`config.mk`:
```
export PLATFORM = asap7
export DESIGN_NAME = xc_packetizer
export DESIGN_NICKNAME = d
export VERILOG_FILES = /design/src/rtl/xc_packetizer.sv
export SDC_FILE = /design/constraint.sdc
export NUM_CORES = 1
export LEC_CHECK = 0
export BUFFER_PORTS_ARGS = -buffer_cell BUFx3_ASAP7_75t_R
export CAP_MARGIN = 25
export CELL_PAD_IN_SITES_DETAIL_PLACEMENT = 1
export CELL_PAD_IN_SITES_GLOBAL_PLACEMENT = 2
export CORE_ASPECT_RATIO = 2
export CORE_MARGIN = 1
export CORE_UTILIZATION = 42
export CORNER = TC
export DETAILED_ROUTE_END_ITERATION = 16
export HOLD_SLACK_MARGIN = 2.0
export MAX_ROUTING_LAYER = M5
export PLACE_DENSITY = 0.87
export SKIP_CTS_REPAIR_TIMING = 1
export SYNTH_ARGS = -nofsm -noshare
export SYNTH_HDL_FRONTEND = slang
export SYNTH_SLANG_ARGS = --single-unit
```
`constraint.sdc`:
```
# times in ps, capacitances in fF
create_clock -name clk -period 1010 [get_ports clk]
set_input_delay 151.5 -clock clk [delete_from_list [all_inputs] [get_ports clk]]
set_output_delay 151.5 -clock clk [all_outputs]
set_load 1 [all_outputs]
```
`src/rtl/xc_packetizer.sv`:
```
// xc_packetizer: snapshots a correlator accumulator bus plus a 64-bit timestamp and streams
// them out as a framed packet, one symbol per tx_valid/tx_ready handshake.
//
// Packet layout, each field sent MSB nibble first:
//   header  : 64-bit timestamp latched at capture
//   payload : words NUM_WORDS-1 down to 0, RESOLUTION bits each
//   footer  : {seq[15:0], 16'h0000, checksum[31:0]}, checksum = XOR of all payload words
//   term    : 0x0D, sent only in ASCII mode
// BINARY=0 sends one ASCII hex character per nibble; BINARY=1 sends one raw byte per two nibbles.
//
// Ports:
//   clk, reset    rising-edge clock, synchronous active-high reset
//   enable        permits new snapshots when idle
//   snapshot_req  request to capture and send one packet
//   data_in       accumulator bus, word k at [k*RESOLUTION +: RESOLUTION]
//   timestamp     free-running time count
//   tx_data       output symbol
//   tx_valid      tx_data is valid
//   tx_ready      downstream accepts the symbol
//   busy          a packet is in progress
//   clear_acc     one-cycle pulse, the cycle after capture, to zero the accumulators
//   overflow      sticky: a snapshot request arrived while busy; cleared at the next capture

module xc_packetizer #(
    parameter int unsigned NUM_WORDS  = 2,
    parameter int unsigned RESOLUTION = 24,
    parameter bit          BINARY     = 1'b0
) (
    input  logic                            clk,
    input  logic                            reset,
    input  logic                            enable,
    input  logic                            snapshot_req,
    input  logic [NUM_WORDS*RESOLUTION-1:0] data_in,
    input  logic [63:0]                     timestamp,
    output logic [7:0]                      tx_data,
    output logic                            tx_valid,
    input  logic                            tx_ready,
    output logic                            busy,
    output logic                            clear_acc,
    output logic                            overflow
);

    localparam int unsigned DataW    = NUM_WORDS * RESOLUTION;
    localparam int unsigned SymBits  = BINARY ? 8 : 4;
    localparam int unsigned SecSyms  = 64 / SymBits;         // symbols in header and footer
    localparam int unsigned WordSyms = RESOLUTION / SymBits; // symbols per payload word
    localparam int unsigned SymW     = 5;                    // holds up to 16 symbols
    localparam int unsigned WordW    = 12;                   // word index for up to 4096 words

    typedef enum logic [2:0] {
        StIdle,
        StHeader,
        StPayload,
        StFooter,
        StTerm
    } state_e;

    state_e               state_q, state_d;
    logic [63:0]          ts_q, ts_d;
    logic [DataW-1:0]     data_q, data_d;
    logic [SymW-1:0]      sym_q, sym_d;
    logic [WordW-1:0]     word_q, word_d;
    logic [31:0]          chk_q, chk_d;
    logic [15:0]          seq_q, seq_d;
    logic                 ovf_q, ovf_d;
    logic                 clr_q, clr_d;

    logic                 xfer;
    logic [RESOLUTION-1:0] word_sel;
    logic [31:0]          word_ext;
    logic [63:0]          sec;
    logic [63:0]          sec_sh;

    function automatic logic [7:0] to_ascii(input logic [3:0] n);
        // 0x37 + 10 = 'A'
        return (n < 4'd10) ? (8'h30 + {4'h0, n}) : (8'h37 + {4'h0, n});
    endfunction

    assign tx_valid  = (state_q != StIdle);
    assign busy      = (state_q != StIdle);
    assign clear_acc = clr_q;
    assign overflow  = ovf_q;
    assign xfer      = tx_valid && tx_ready;

    // Current field left-justified in a 64-bit window, then shifted so the symbol being
    // presented sits in the top bits. Everything comes from registers, so tx_data holds
    // steady while stalled.
    always_comb begin
        word_sel = data_q[int'(word_q)*RESOLUTION +: RESOLUTION];
        word_ext = 32'(word_sel);
        case (state_q)
            StHeader:  sec = ts_q;
            StPayload: sec = {word_ext << (32 - RESOLUTION), 32'h0};
            StFooter:  sec = {seq_q, 16'h0000, chk_q};
            default:   sec = 64'h0;
        endcase
        sec_sh = sec << (SymBits * sym_q);

        tx_data = 8'h00;
        if (state_q == StTerm) begin
            tx_data = 8'h0D;
        end else if (state_q != StIdle) begin
            tx_data = BINARY ? sec_sh[63:56] : to_ascii(sec_sh[63:60]);
        end
    end

    always_comb begin
        state_d = state_q;
        ts_d    = ts_q;
        data_d  = data_q;
        sym_d   = sym_q;
        word_d  = word_q;
        chk_d   = chk_q;
        seq_d   = seq_q;
        ovf_d   = ovf_q;
        clr_d   = 1'b0;

        // Requests while busy are dropped, including on the final-symbol cycle.
        if (state_q != StIdle && snapshot_req) begin
            ovf_d = 1'b1;
        end

        unique case (state_q)
            StIdle: begin
                if (snapshot_req && enable) begin
                    ts_d    = timestamp;
                    data_d  = data_in;
                    chk_d   = 32'h0;
                    ovf_d   = 1'b0;
                    sym_d   = '0;
                    word_d  = WordW'(NUM_WORDS - 1);
                    clr_d   = 1'b1;
                    state_d = StHeader;
                end
            end
            StHeader: begin
                if (xfer) begin
                    if (sym_q == SymW'(SecSyms - 1)) begin
                        sym_d   = '0;
                        state_d = StPayload;
                    end else begin
                        sym_d = sym_q + 1'b1;
                    end
                end
            end
            StPayload: begin
                if (xfer) begin
                    if (sym_q == SymW'(WordSyms - 1)) begin
                        chk_d = chk_q ^ word_ext;
                        sym_d = '0;
                        if (word_q == '0) begin
                            state_d = StFooter;
                        end else begin
                            word_d = word_q - 1'b1;
                        end
                    end else begin
                        sym_d = sym_q + 1'b1;
                    end
                end
            end
            StFooter: begin
                if (xfer) begin
                    if (sym_q == SymW'(SecSyms - 1)) begin
                        sym_d = '0;
                        if (BINARY) begin
                            seq_d   = seq_q + 16'd1;
                            state_d = StIdle;
                        end else begin
                            state_d = StTerm;
                        end
                    end else begin
                        sym_d = sym_q + 1'b1;
                    end
                end
            end
            StTerm: begin
                if (xfer) begin
                    seq_d   = seq_q + 16'd1;
                    state_d = StIdle;
                end
            end
            default: state_d = StIdle;
        endcase
    end

    always_ff @(posedge clk) begin
        if (reset) begin
            state_q <= StIdle;
            ts_q    <= 64'h0;
            data_q  <= '0;
            sym_q   <= '0;
            word_q  <= '0;
            chk_q   <= 32'h0;
            seq_q   <= 16'h0;
            ovf_q   <= 1'b0;
            clr_q   <= 1'b0;
        end else begin
            state_q <= state_d;
            ts_q    <= ts_d;
            data_q  <= data_d;
            sym_q   <= sym_d;
            word_q  <= word_d;
            chk_q   <= chk_d;
            seq_q   <= seq_d;
            ovf_q   <= ovf_d;
            clr_q   <= clr_d;
        end
    end

endmodule

```
# [Yosys cells after proc, flatten, opt, wreduce, memory -nomap -nowiden]
# Index checks and enable logic that the tools add are counted.
# Widths: inputs -> output; s select.
[classes] n_addsub=5 multipliers=1 magnitude_cmp=1 n_eq_ne=17 shift=2 n_mux=33 bitwise_logic=2 reduce_logical=16
[ops] op="$pmux 64 s3" n=1
[ops] op="$mux 32" n=3
[ops] op="$pmux 32 s2" n=1
[ops] op="$shl 64x7->64" n=1
[ops] op="$mux 12" n=4
[ops] op="$shiftx 48x18->24" n=1
[ops] op="$xor 32x24->32" n=1
[ops] op="$mux 3" n=9
[ops] op="$mux 5" n=5
[ops] op="$pmux 12 s2" n=1
[ops] op="$mux 7" n=3
[ops] op="$ne 2x2->1 const B" n=10
[ops] op="$add 16x1->16 const B" n=1
[ops] op="$pmux 3 s5" n=1
[ops] op="$pmux 5 s3" n=1
[ops] op="$add 6x4->7 const A" n=2
[ops] op="$mul 12x2->14 const B" n=1
[ops] op="$logic_not 12->1" n=1
[ops] op="$sub 12x1->12 const B" n=1
[ops] op="$reduce_and 9->1" n=1
[ops] op="$reduce_and 4->1" n=2
[ops] op="$eq 3x2->1 const B" n=2
[ops] op="$reduce_bool 3->1" n=2
[ops] op="$add 5x1->5 const B" n=1
[ops] op="other kinds (14)" n=21
[totals] reg_bits=182 inputBits=117

# [Longest topological paths before layout]
# Gate-level depths: netlist of the first run.
[logic_depth] ltp_word=8 ltp_mapped=13 mapped_depth_nobuf=8

# [Least setup slack after synthesis of the first run]
# Ideal clock, no wire load.
[synth_timing] kind="flip-flop to output port" start="register state_q[1]" end="output port tx_data[5]" t_arrival_ps=384.3 slack_ps=474.2 stages_incl_launch_ff=12 path_buffers=3 cell_sequence="DFFHQNx1 -> BUFx3 -> INVx1 -> AND3x1 -> BUFx2 -> NAND2x1 -> AO33x2 -> OR3x1 -> AOI221x1 -> AND2x2 -> AOI21x1 -> BUFx2"
[synth_via] elab_chain_len=7
[synth_lines] element="from (decl)" line_no="58" source="state_e state_q, state_d;"
[synth_lines] element="from (signal assigned)" line_no="188" source="state_q <= StIdle;"
[synth_lines] element="from (signal assigned)" line_no="198" source="state_q <= state_d;"
[synth_lines] element="$eq 3x2->1 / $eq 3x1->1 (equally long branches)" line_no="91" source="case (state_q)"
[synth_lines] element="$pmux 64 s3" line_no="91"
[synth_lines] element="$shl 64x7->64" line_no="97" source="sec_sh = sec << (SymBits * sym_q);"
[synth_lines] element="$add 6x4->7 / $lt 4x4->1 (equally long branches)" line_no="76" source="return (n < 4'd10) ? (8'h30 + {4'h0, n}) : (8'h37 + {4'h0, n});"
[synth_lines] element="$mux 7" line_no="76"
[synth_lines] element="$mux 7" line_no="102" source="end else if (state_q != StIdle) begin"
[synth_lines] element="$mux 7 (*)" line_no="100" source="if (state_q == StTerm) begin"
[synth_lines] element="to (decl)" line_no="35" source="output logic [7:0] tx_data,"
# Every way passes the cells marked *; elsewhere a longest branch is shown, timed or not.

# [Final worst setup path of the first run]
[layout_timing] start="register state_q[0]" end="output port tx_data[1]"
# Same word-level chain as after synthesis.

==> flow_summary.json, run 1 <==
{
  "syn_area_um2": 130,
  "drv_cap": 0,
  "max_freq_mhz": 1310,
  "end_kind": "output port",
  "fin_util_pct": 48.9,
  "min_path_type": "reg2reg",
  "viasPerCell": 7.52,
  "fin_crit_sh_pct": 75.8,
  "rows": 91,
  "cts_sinks": 174,
  "vdd_ir_drop_max_v": 0.00148,
  "register_area_um2": 50.8,
  "drt_iter0_drc": 267,
  "async_flop_share_pct": 0,
  "yosysUniqueCellTypes": 38,
  "ys_warn_count": 1,
  "crit_fanout": 25,
  "diodes": 0,
  "core_um2": 305,
  "cp_slowest_cell": "DFFHQNx1",
  "worstMarginPinSlew_ps": 235,
  "max_stage_delay_ps": 134,
  "drv_slew": 0,
  "switching_power_w": 0.000246,
  "grt_util_all_layers_pct": 13.3,
  "arrival_ps": 614,
  "powerDensity_nw_per_um2": 5150,
  "die_w_um": 14.4,
  "drt-pass1-iter-count": 4,
  "drt-total-wl_um": 3300,
  "worstPathCellList": "INVx1 -> NAND2x1 -> OA211x2 -> AOI21x1 -> AO221x1 -> AO22x1 -> NAND3x1 -> XNOR2x2 -> BUFx3",
  "synth_top_cell_area_share_pct": 39.0,
  "p_leak_nw": 140,
  "drive_above_1_share_pct": 45.7,
  "multi_input_area_um2": 70.3,
  "ant_nets": 0,
  "area_delta_synth_final_pct": 14.7,
  "clockPowerShare_pct": 31.2,
  "worstPathRequired_ps": 859,
  "synth.avg_cell_area_um2": 0.131,
  "tns_ps": 0,
  "synth_top_area_cell": "DFFHQNx1",
  "p_seq_share_pct": 37.2,
  "yosysMostFrequentCell": "DFFHQNx1",
  "intPower_w": 0.000522,
  "path_class": "reg2out",
  "start_kind": "flip-flop",
  "vias": 9442,
  "relSlewSlack_pct": 26.6,
  "drcViolationCount": 0,
  "gp_congestion": 0.628,
  "first_global_vias": 9244,
  "fin_skew_ps": 16.0,
  "cts-root-buf": "BUFx8",
  "post_drt_wl_per_cell_um": 2.63,
  "grt_pass1_wl_um": 4950,
  "final_nets": 1177,
  "cts_tree": "done",
  "clkTransAtPathRegs_ps": 14,
  "ys_seq_elements": 174,
  "htree_levels": 4,
  "p_comb_share_pct": 31.6,
  "pin_count": 129,
  "start_util_pct": 42.7,
  "setup_viol": 0,
  "die_area_um2": 389,
  "rsz0062_at_grt": "no",
  "overflow": 0,
  "synth_commonest_cells": "174 x DFFHQNx1, 146 x OA211x2, 128 x NAND2x1, 79 x BUFx2, 66 x INVx1",
  "grt_start_max_net_pins": 189,
  "hold_viol_final": 0,
  "clock_latency_ps": 88,
  "syn-num-nets": 1111,
  "outcome": "complete, no violations",
  "ys_seq_area_share_pct": 39.0,
  "clk_path_buf_depth": 2,
  "fill_cells": 1972,
  "syn_inst": 994,
  "die_h_um": 26.9,
  "dp_hpwl_um": 2430,
  "yosys_most_used_dff": "DFFHQNx1",
  "synthTopCellsByArea": "DFFHQNx1 39%, OA211x2 13%, NAND2x1 8.6%, BUFx2 4.4%, OA21x2 3.4%",
  "numCtsBuffers": 17,
  "min_period_ps": 765,
  "io_buffer_count": 127,
  "swShare_pct": 32.0
}
==> worst paths after layout <==
| path | start | endpoint | slack (ps) | cells after the start |
|---|---|---|---|---|
| setup reg to reg | state_q[2] | word_q[10] | 438 | 7 |
| setup / recovery | state_q[0] | tx_data[1] | 245 | 9 |
| hold reg to reg | word_q[11] | word_q[11] | 64 | 2 |
| hold / removal | word_q[11] | word_q[11] | 64 | 2 |
==> metrics by stage <==
step / power (W) / instances / hold slack, ps / area [µm²] / setup slack, ps
global route: 0.000789 / 1255 / 66.6 / 149 / 226
finish: 0.000768 / 1255 / 63.9 / 149 / 245
CTS: 0.000769 / 1254 / 64.6 / 149 / 249
global placement: 0.000531 / 1222 / 63.4 / 141 / 345
floorplan: 0.000491 / 994 / 58.3 / 130 / 474
detailed placement: 0.000532 / 1222 / 64.1 / 141 / 337
==> power groups by stage <==
stage,Combinational (W),Sequential [W],Clock [W]
final,0.000243,0.000286,0.000239
after global routing,0.000254,0.000288,0.000247
after detailed placement,0.000240,0.000292,0
after floorplan,0.000215,0.000276,0
after CTS,0.000242,0.000286,0.000241
after global placement,0.000239,0.000292,0
==> cells in the final DEF, fill, tap and decap left out, drive strengths merged, types with 6 or more instances in the layout <==
cell type and n:
OA211 146, INV 71, NAND2 129, AO21 23, AO22 6, AO221 12
XNOR2 10, DFFHQN 174, NOR2 15, OAI21 8, OA21 44, OA33 11
AOI21 37, AND3 51, AO32 7, OR3 28, BUF 156, OA22 13
OR4 6, AND2 45, OR2 46
==> logic make-up after synthesis <==
logic type             count (synthesis)  synth area share [%]
XOR/XNOR                              13                  1.60
other                                  1                0.0336
AO/OA/AOI/OAI                        324                  29.5
buffers and inverters                150                  7.00
AND/OR/NAND/NOR                      332                  22.9
flip-flops                           174                  39.0
==> state kept, by name, summed over array words and instances, names as in the netlist <==
| register | cells |
|---|---|
| word_q | 12 |
| data_q | 48 |
| ts_q | 64 |
| sym_q | 5 |
| state_q | 3 |
| overflow | 1 |
| chk_q | 24 |
| clear_acc | 1 |
| seq_q | 16 |
==> layout make-up <==
cell class              count  area share [%]
multi-input cells         669            47.1
flip-flops and latches    174            34.0
repair buffers            131            7.99
clock buffers              25            4.66
well taps                 182            3.56
inverters                  66            1.94
clock inverters             7           0.742
tie cells                   1          0.0293
==> critical path: cells and delay by family, from the launching register on <==
kind / cells / cell delay [ps]
compound gates: 4 / 148
flops: 1 / 134
simple gates: 2 / 132
buf+inv: 2 / 71
xor+xnor: 1 / 40
==> layer usage <==
layer,global-route usage (%),wire length (µm),vias to the layer above
M7,-,0,-
M6,-,0,0
M5,3.26,98,0
M4,2.35,179,73
M3,23.8,1840,425
M2,19.7,1180,5260
M1,-,-,3684
Note: power is estimated with default switching activity, not from simulation.
==> run 2: changes to the inputs <==
--- a/config.mk
+++ b/config.mk
@@ -5,18 +5,19 @@
 export SDC_FILE = /design/constraint.sdc
 export NUM_CORES = 1
 export LEC_CHECK = 0
+export ABC_AREA = 1
 export BUFFER_PORTS_ARGS = -buffer_cell BUFx3_ASAP7_75t_R
 export CAP_MARGIN = 25
 export CELL_PAD_IN_SITES_DETAIL_PLACEMENT = 1
 export CELL_PAD_IN_SITES_GLOBAL_PLACEMENT = 2
 export CORE_ASPECT_RATIO = 2
 export CORE_MARGIN = 1
-export CORE_UTILIZATION = 42
+export CORE_UTILIZATION = 39
 export CORNER = TC
 export DETAILED_ROUTE_END_ITERATION = 16
 export HOLD_SLACK_MARGIN = 2.0
 export MAX_ROUTING_LAYER = M5
-export PLACE_DENSITY = 0.87
+export PLACE_DENSITY = 0.81
 export SKIP_CTS_REPAIR_TIMING = 1
 export SYNTH_ARGS = -nofsm -noshare
 export SYNTH_HDL_FRONTEND = slang
==> constraint.sdc (replaced) <==
# times in ps, capacitances in fF
create_clock -name clk -period 730 [get_ports clk]
set_input_delay 109.5 -clock clk [delete_from_list [all_inputs] [get_ports clk]]
set_output_delay 109.5 -clock clk [all_outputs]
set_load 1 [all_outputs]
==> flow_summary.json, run 2 <==
{
  "yosysMostFrequentCell": "DFFHQNx1",
  "drv_cap": 0,
  "path_class": "reg2out",
  "fill_cells": 2467,
  "ant_nets": 0,
  "syn_inst": 1195,
  "cts-root-buf": "BUFx8",
  "p_leak_nw": 151,
  "yosys_most_used_dff": "DFFHQNx1",
  "cts_sinks": 174,
  "grt_util_all_layers_pct": 12.8,
  "die_area_um2": 472,
  "pin_count": 129,
  "worstMarginPinSlew_ps": 199,
  "powerDensity_nw_per_um2": 8120,
  "synth_top_cell_area_share_pct": 33.8,
  "tns_ps": 0,
  "drcViolationCount": 0,
  "min_period_ps": 682,
  "reg_top3": "ts_q: 64 flops, data_q: 48 flops, chk_q: 24 flops",
  "worstPathRequired_ps": 621,
  "syn-num-nets": 1312,
  "hold_viol_final": 0,
  "syn_area_um2": 150,
  "ys_seq_elements": 174,
  "async_flop_share_pct": 0,
  "core_um2": 381,
  "drt-total-wl_um": 3770,
  "drv_slew": 0,
  "fin_skew_ps": 7.61,
  "setup_viol": 0,
  "relSlewSlack_pct": 37.9,
  "post_drt_wl_per_cell_um": 2.53,
  "cts_tree": "done",
  "grt_start_max_net_pins": 69,
  "dp_hpwl_um": 2880,
  "ys_seq_area_share_pct": 33.8,
  "arrival_ps": 572,
  "crit_fanout": 26,
  "overflow": 0,
  "rsz0062_at_grt": "no",
  "io_buffer_count": 127,
  "synthTopCellsByArea": "DFFHQNx1 34%, NAND2x1 9.8%, AOI21x1 6.3%, OAI21x1 5.8%, OA21x2 5.3%",
  "viasPerCell": 6.87,
  "synth_top_area_cell": "DFFHQNx1",
  "drive_above_1_share_pct": 31.5,
  "synth.avg_cell_area_um2": 0.126,
  "start_util_pct": 39.4,
  "clk_path_buf_depth": 2,
  "fin_crit_sh_pct": 93.4,
  "layout_common_cells": "174 x DFFHQNx1, 169 x NAND2x1, 140 x INVx1",
  "vias": 10200,
  "min_path_type": "in2reg",
  "diodes": 0,
  "final_nets": 1391,
  "start_kind": "flip-flop",
  "layout_commonest_cell": "DFFHQNx1",
  "synth_commonest_cells": "174 x DFFHQNx1, 169 x NAND2x1, 142 x INVx1, 81 x AOI21x1, 79 x NOR2x1",
  "r2r_slack_ps": 160,
  "gp_congestion": 0.576,
  "first_global_vias": 9989,
  "whs_ps": 47.1,
  "yosysUniqueCellTypes": 41,
  "outcome": "complete, no violations",
  "largest_reg_flops": 64,
  "die_h_um": 29.7,
  "die_w_um": 15.9,
  "max_freq_mhz": 1470,
  "ys_warn_count": 1,
  "clock_latency_ps": 82,
  "rows": 102,
  "drt-pass1-iter-count": 3,
  "regMostFlops": "ts_q",
  "drt_iter0_drc": 188,
  "htree_levels": 4,
  "numCtsBuffers": 17,
  "area_delta_synth_final_pct": 13.7,
  "clkTransAtPathRegs_ps": 15,
  "vdd_ir_drop_max_v": 0.00251,
  "grt_pass1_wl_um": 5640,
  "end_kind": "output port"
}
==> run 2: changes by cell type in the layout (fill, tap and decap cells not counted), moves of 24 or more <==
| cell | before | now |
|---|---|---|
| NOR2x1 | 15 | 79 |
| INVx1 | 65 | 140 |
| OA211x2 | 146 | 55 |
| OAI21x1 | 8 | 74 |
| NAND2x1 | 128 | 169 |
| OA21x2 | 44 | 78 |
| AOI21x1 | 37 | 81 |
| OR2x2 | 46 | 0 |
| NAND3x1 | 1 | 36 |
| AND3x1 | 51 | 27 |
==> run 2: cell type report <==
cell class                      count  area [µm²]  share of cell area (%)
Tap cell                          204        5.95                    3.49
Clock buffer                       22        7.03                    4.12
Inverter                          154        7.13                    4.18
Timing Repair Buffer              139        12.2                    7.16
Multi-Input combinational cell    787        85.0                    49.8
Clock inverter                     10        2.57                    1.50
Tie cell                            1      0.0437                  0.0256
Sequential cell                   174        50.7                    29.7
==> run 2: critical path: stages, from the launching register on <==
cell and delay [ps]:
DFFHQNx1 95, NAND2x2 41, NOR2x2 60, BUFx3 62
NAND2x1 20, AND3x1 26, INVx1 11, AOI21x1 13
NAND2x1 16, OAI21x1 21, INVx1 18, OAI21x1 31
OAI21x1 21, NAND2x2 14, BUFx3 19
==> run 2: per-layer routing <==
layer / vias up / track usage (%) / wire, µm
M5: 0 / 2.26 / 75
M7: - / - / 0
M4: 61 / 1.89 / 166
M1: 4083 / - / -
M2: 5782 / 20.3 / 1420
M3: 320 / 22.6 / 2110
M6: 0 / - / 0
==> run 2: cell families (layout without fill, tap and decap cells) <==
group                  count (synthesis)  count (layout)  share of synthesized area (%)
AO/OA/AOI/OAI                        364             364                           27.7
XOR/XNOR                              22              22                           2.35
buffers and inverters                233             325                           9.57
flip-flops                           174             174                           33.8
other                                  1               1                         0.0291
AND/OR/NAND/NOR                      401             401                           26.5
==> run 2: final timing paths <==
kind	cells past startpoint	endpoint	startpoint
hold / removal	2	ts_q[63]	timestamp[63]
hold reg to reg	2	chk_q[2]	chk_q[2]
setup / recovery	14	tx_data[2]	state_q[1]
setup reg to reg	11	word_q[1]	sym_q[1]
==> run 2: power by group <==
group | internal, W | total (W) | switching (W)
Clock | 0.000217 | 0.000354 | 0.000137
Sequential | 0.000360 | 0.000397 | 0.0000365
Combinational | 0.000242 | 0.000634 | 0.000392
Total | 0.000819 | 0.00139 | 0.000565
==> run 2: per-stage QoR <==
| stage | setup WS, ps | utilization, % | instance area, µm² | total power [W] | instances |
|---|---|---|---|---|---|
| 3_3_place_gp | 151 | 42.3 | 161 | 0.00104 | 1459 |
| 2_1_floorplan | 291 | - | 150 | 0.000961 | 1195 |
| 6_report | 48.1 | 44.8 | 171 | 0.00139 | 1491 |
| 3_5_place_dp | 142 | 42.3 | 161 | 0.00104 | 1459 |
| 5_1_grt | 32.1 | 44.8 | 171 | 0.00143 | 1491 |
| 4_1_cts | 56.8 | 44.8 | 171 | 0.00139 | 1491 |
==> run 3: changes to the inputs <==
--- a/config.mk
+++ b/config.mk
@@ -12,12 +12,13 @@
 export CELL_PAD_IN_SITES_GLOBAL_PLACEMENT = 2
 export CORE_ASPECT_RATIO = 2
 export CORE_MARGIN = 1
-export CORE_UTILIZATION = 39
+export CORE_UTILIZATION = 40
 export CORNER = TC
+export CTS_BUF_LIST = BUFx8_ASAP7_75t_R
 export DETAILED_ROUTE_END_ITERATION = 16
 export HOLD_SLACK_MARGIN = 2.0
 export MAX_ROUTING_LAYER = M5
-export PLACE_DENSITY = 0.81
+export PLACE_DENSITY = 0.83
 export SKIP_CTS_REPAIR_TIMING = 1
 export SYNTH_ARGS = -nofsm -noshare
 export SYNTH_HDL_FRONTEND = slang
==> flow_summary.json, run 3 (synthesis results as in run 2) <==
{
  "clkTransAtPathRegs_ps": 20,
  "cp_slowest_cell": "DFFHQNx1",
  "arrival_ps": 554,
  "p_comb_share_pct": 51.0,
  "start_kind": "flip-flop",
  "setup_viol": 0,
  "p_seq_share_pct": 31.7,
  "dp_hpwl_um": 2920,
  "vdd_ir_drop_max_v": 0.00219,
  "post_drt_wl_per_cell_um": 2.50,
  "rows": 101,
  "die_area_um2": 461,
  "die_h_um": 29.4,
  "area_delta_synth_final_pct": 10.8,
  "grt_util_all_layers_pct": 12.9,
  "worstMarginPinSlew_ps": 210,
  "grt_pass1_wl_um": 5620,
  "drv_cap": 0,
  "numCtsBuffers": 17,
  "end_kind": "output port",
  "relSlewSlack_pct": 34.4,
  "vias": 10300,
  "path_class": "reg2out",
  "layout_commonest_cell": "DFFHQNx1",
  "die_w_um": 15.7,
  "grt_start_max_net_pins": 47,
  "ant_nets": 0,
  "switching_power_w": 0.000547,
  "fin_skew_ps": 7.32,
  "r2r_cells": 11,
  "first_global_vias": 10100,
  "cp-endpoint": "tx_data[2]",
  "rsz0062_at_grt": "no",
  "htree_levels": 4,
  "r2r_start": "sym_q[1]",
  "largest_reg_flops": 64,
  "diodes": 0,
  "swShare_pct": 43.9,
  "max_stage_delay_ps": 97,
  "crit_fanout": 28,
  "path_common_cell": "OAI21x1",
  "regMostFlops": "ts_q",
  "cts_tree": "done",
  "worstPathRequired_ps": 621,
  "core_um2": 373,
  "powerDensity_nw_per_um2": 7490,
  "gp_congestion": 0.638,
  "drive_above_1_share_pct": 31.5,
  "drt_iter0_drc": 161,
  "reg_top3": "ts_q: 64 flops, data_q: 48 flops, chk_q: 24 flops",
  "drt-total-wl_um": 3730,
  "r2r_slack_ps": 173,
  "drt-pass1-iter-count": 3,
  "worstPathCellList": "NAND2x2 -> NOR2x2 -> BUFx6f -> AOI21x1 -> NAND2x1 -> OAI22x1 -> NOR3x1 -> OAI21x1 -> INVx1 -> OAI21x1 -> OAI21x1 -> NAND2x2 -> BUFx3",
  "fin_crit_sh_pct": 90.8,
  "min_period_ps": 663,
  "p_leak_nw": 144,
  "start_util_pct": 40.3,
  "max_freq_mhz": 1510,
  "tns_ps": 0,
  "layout_common_cells": "174 x DFFHQNx1, 169 x NAND2x1, 140 x INVx1",
  "clockPowerShare_pct": 17.3,
  "cts-root-buf": "BUFx8",
  "drv_slew": 0,
  "cts_sinks": 174,
  "hold_viol_final": 0,
  "intPower_w": 0.000698,
  "critPathLaunch": "state_q[1]",
  "overflow": 0,
  "drcViolationCount": 0,
  "clk_path_buf_depth": 2,
  "viasPerCell": 6.92,
  "clock_latency_ps": 69,
  "min_path_type": "in2reg",
  "timing.rr.end": "word_q[0]",
  "final_nets": 1391,
  "whs_ps": 57.6,
  "pin_count": 129,
  "outcome": "complete, no violations",
  "io_buffer_count": 127
}
==> run 3: changes by cell type in the layout (fill, tap and decap cells not counted) <==
cell,before,now
INVx4,3,4
CKINVDCx5p33,5,1
BUFx24,3,0
BUFx8,1,19
CKINVDCx8,1,0
BUFx10,2,0
INVx8,0,1
BUFx3,138,137
BUFx6f,1,2
INVx5,2,3
BUFx16f,16,0
INVx2,6,8
CKINVDCx6p67,1,2
INVx3,5,7
==> run 3: power by group through the flow <==
stage / clock network, W / logic (W) / registers [W]
floorplan: 0 / 0.000568 / 0.000393
global placement: 0 / 0.000631 / 0.000406
finish: 0.000216 / 0.000636 / 0.000394
global route: 0.000226 / 0.000665 / 0.000396
detailed placement: 0 / 0.000635 / 0.000406
CTS: 0.000218 / 0.000637 / 0.000395
==> run 3: worst min path at each step <==
stage,startpoint,to,cells past startpoint
after floorplan,chk_q[17],chk_q[17],2
after global placement,chk_q[0],chk_q[0],2
after detailed placement,chk_q[11],chk_q[11],2
after CTS,timestamp[39],ts_q[39],2
after global routing,timestamp[46],ts_q[46],2
final,timestamp[46],ts_q[46],2
==> run 3: final cells by class <==
class | count | area [µm²]
fill | 2431 | 206
multi-input combinational | 787 | 85.0
sequential | 174 | 50.7
timing repair buffer | 139 | 12.3
inverter | 154 | 7.13
tap | 202 | 5.89
clock buffer | 19 | 3.32
clock inverter | 13 | 1.91
tie | 1 | 0.0437
==> run 3: stage by stage <==
stage	cells	setup WS, ps	utilization, %	area, µm²	total power [W]
finish	1489	66.9	44.6	166	0.00125
global route	1489	40.8	44.6	166	0.00129
CTS	1489	69.1	44.6	166	0.00125
detailed placement	1457	148	43.2	161	0.00104
global placement	1457	153	43.2	161	0.00104
floorplan	1195	291	-	150	0.000961
==> run 3: worst max-delay path: cells and delay by family, from the launching register on <==
kind,cells,cell delay (ps)
AO/OA/AOI/OAI,5,124
buffers and inverters,3,89
flip-flops,1,97
AND/OR/NAND/NOR,5,155
==> run 3: per-layer routing <==
layer / vias to the layer above / wire (µm) / share of wire [%] / GRT usage [%]
M7: - / 0 / 0 / -
M6: 0 / 0 / 0 / -
M5: 0 / 103 / 2.8 / 2.66
M4: 76 / 167 / 4.5 / 1.86
M3: 390 / 2070 / 55 / 22.7
M2: 5762 / 1390 / 37 / 20.4
M1: 4083 / - / - / -
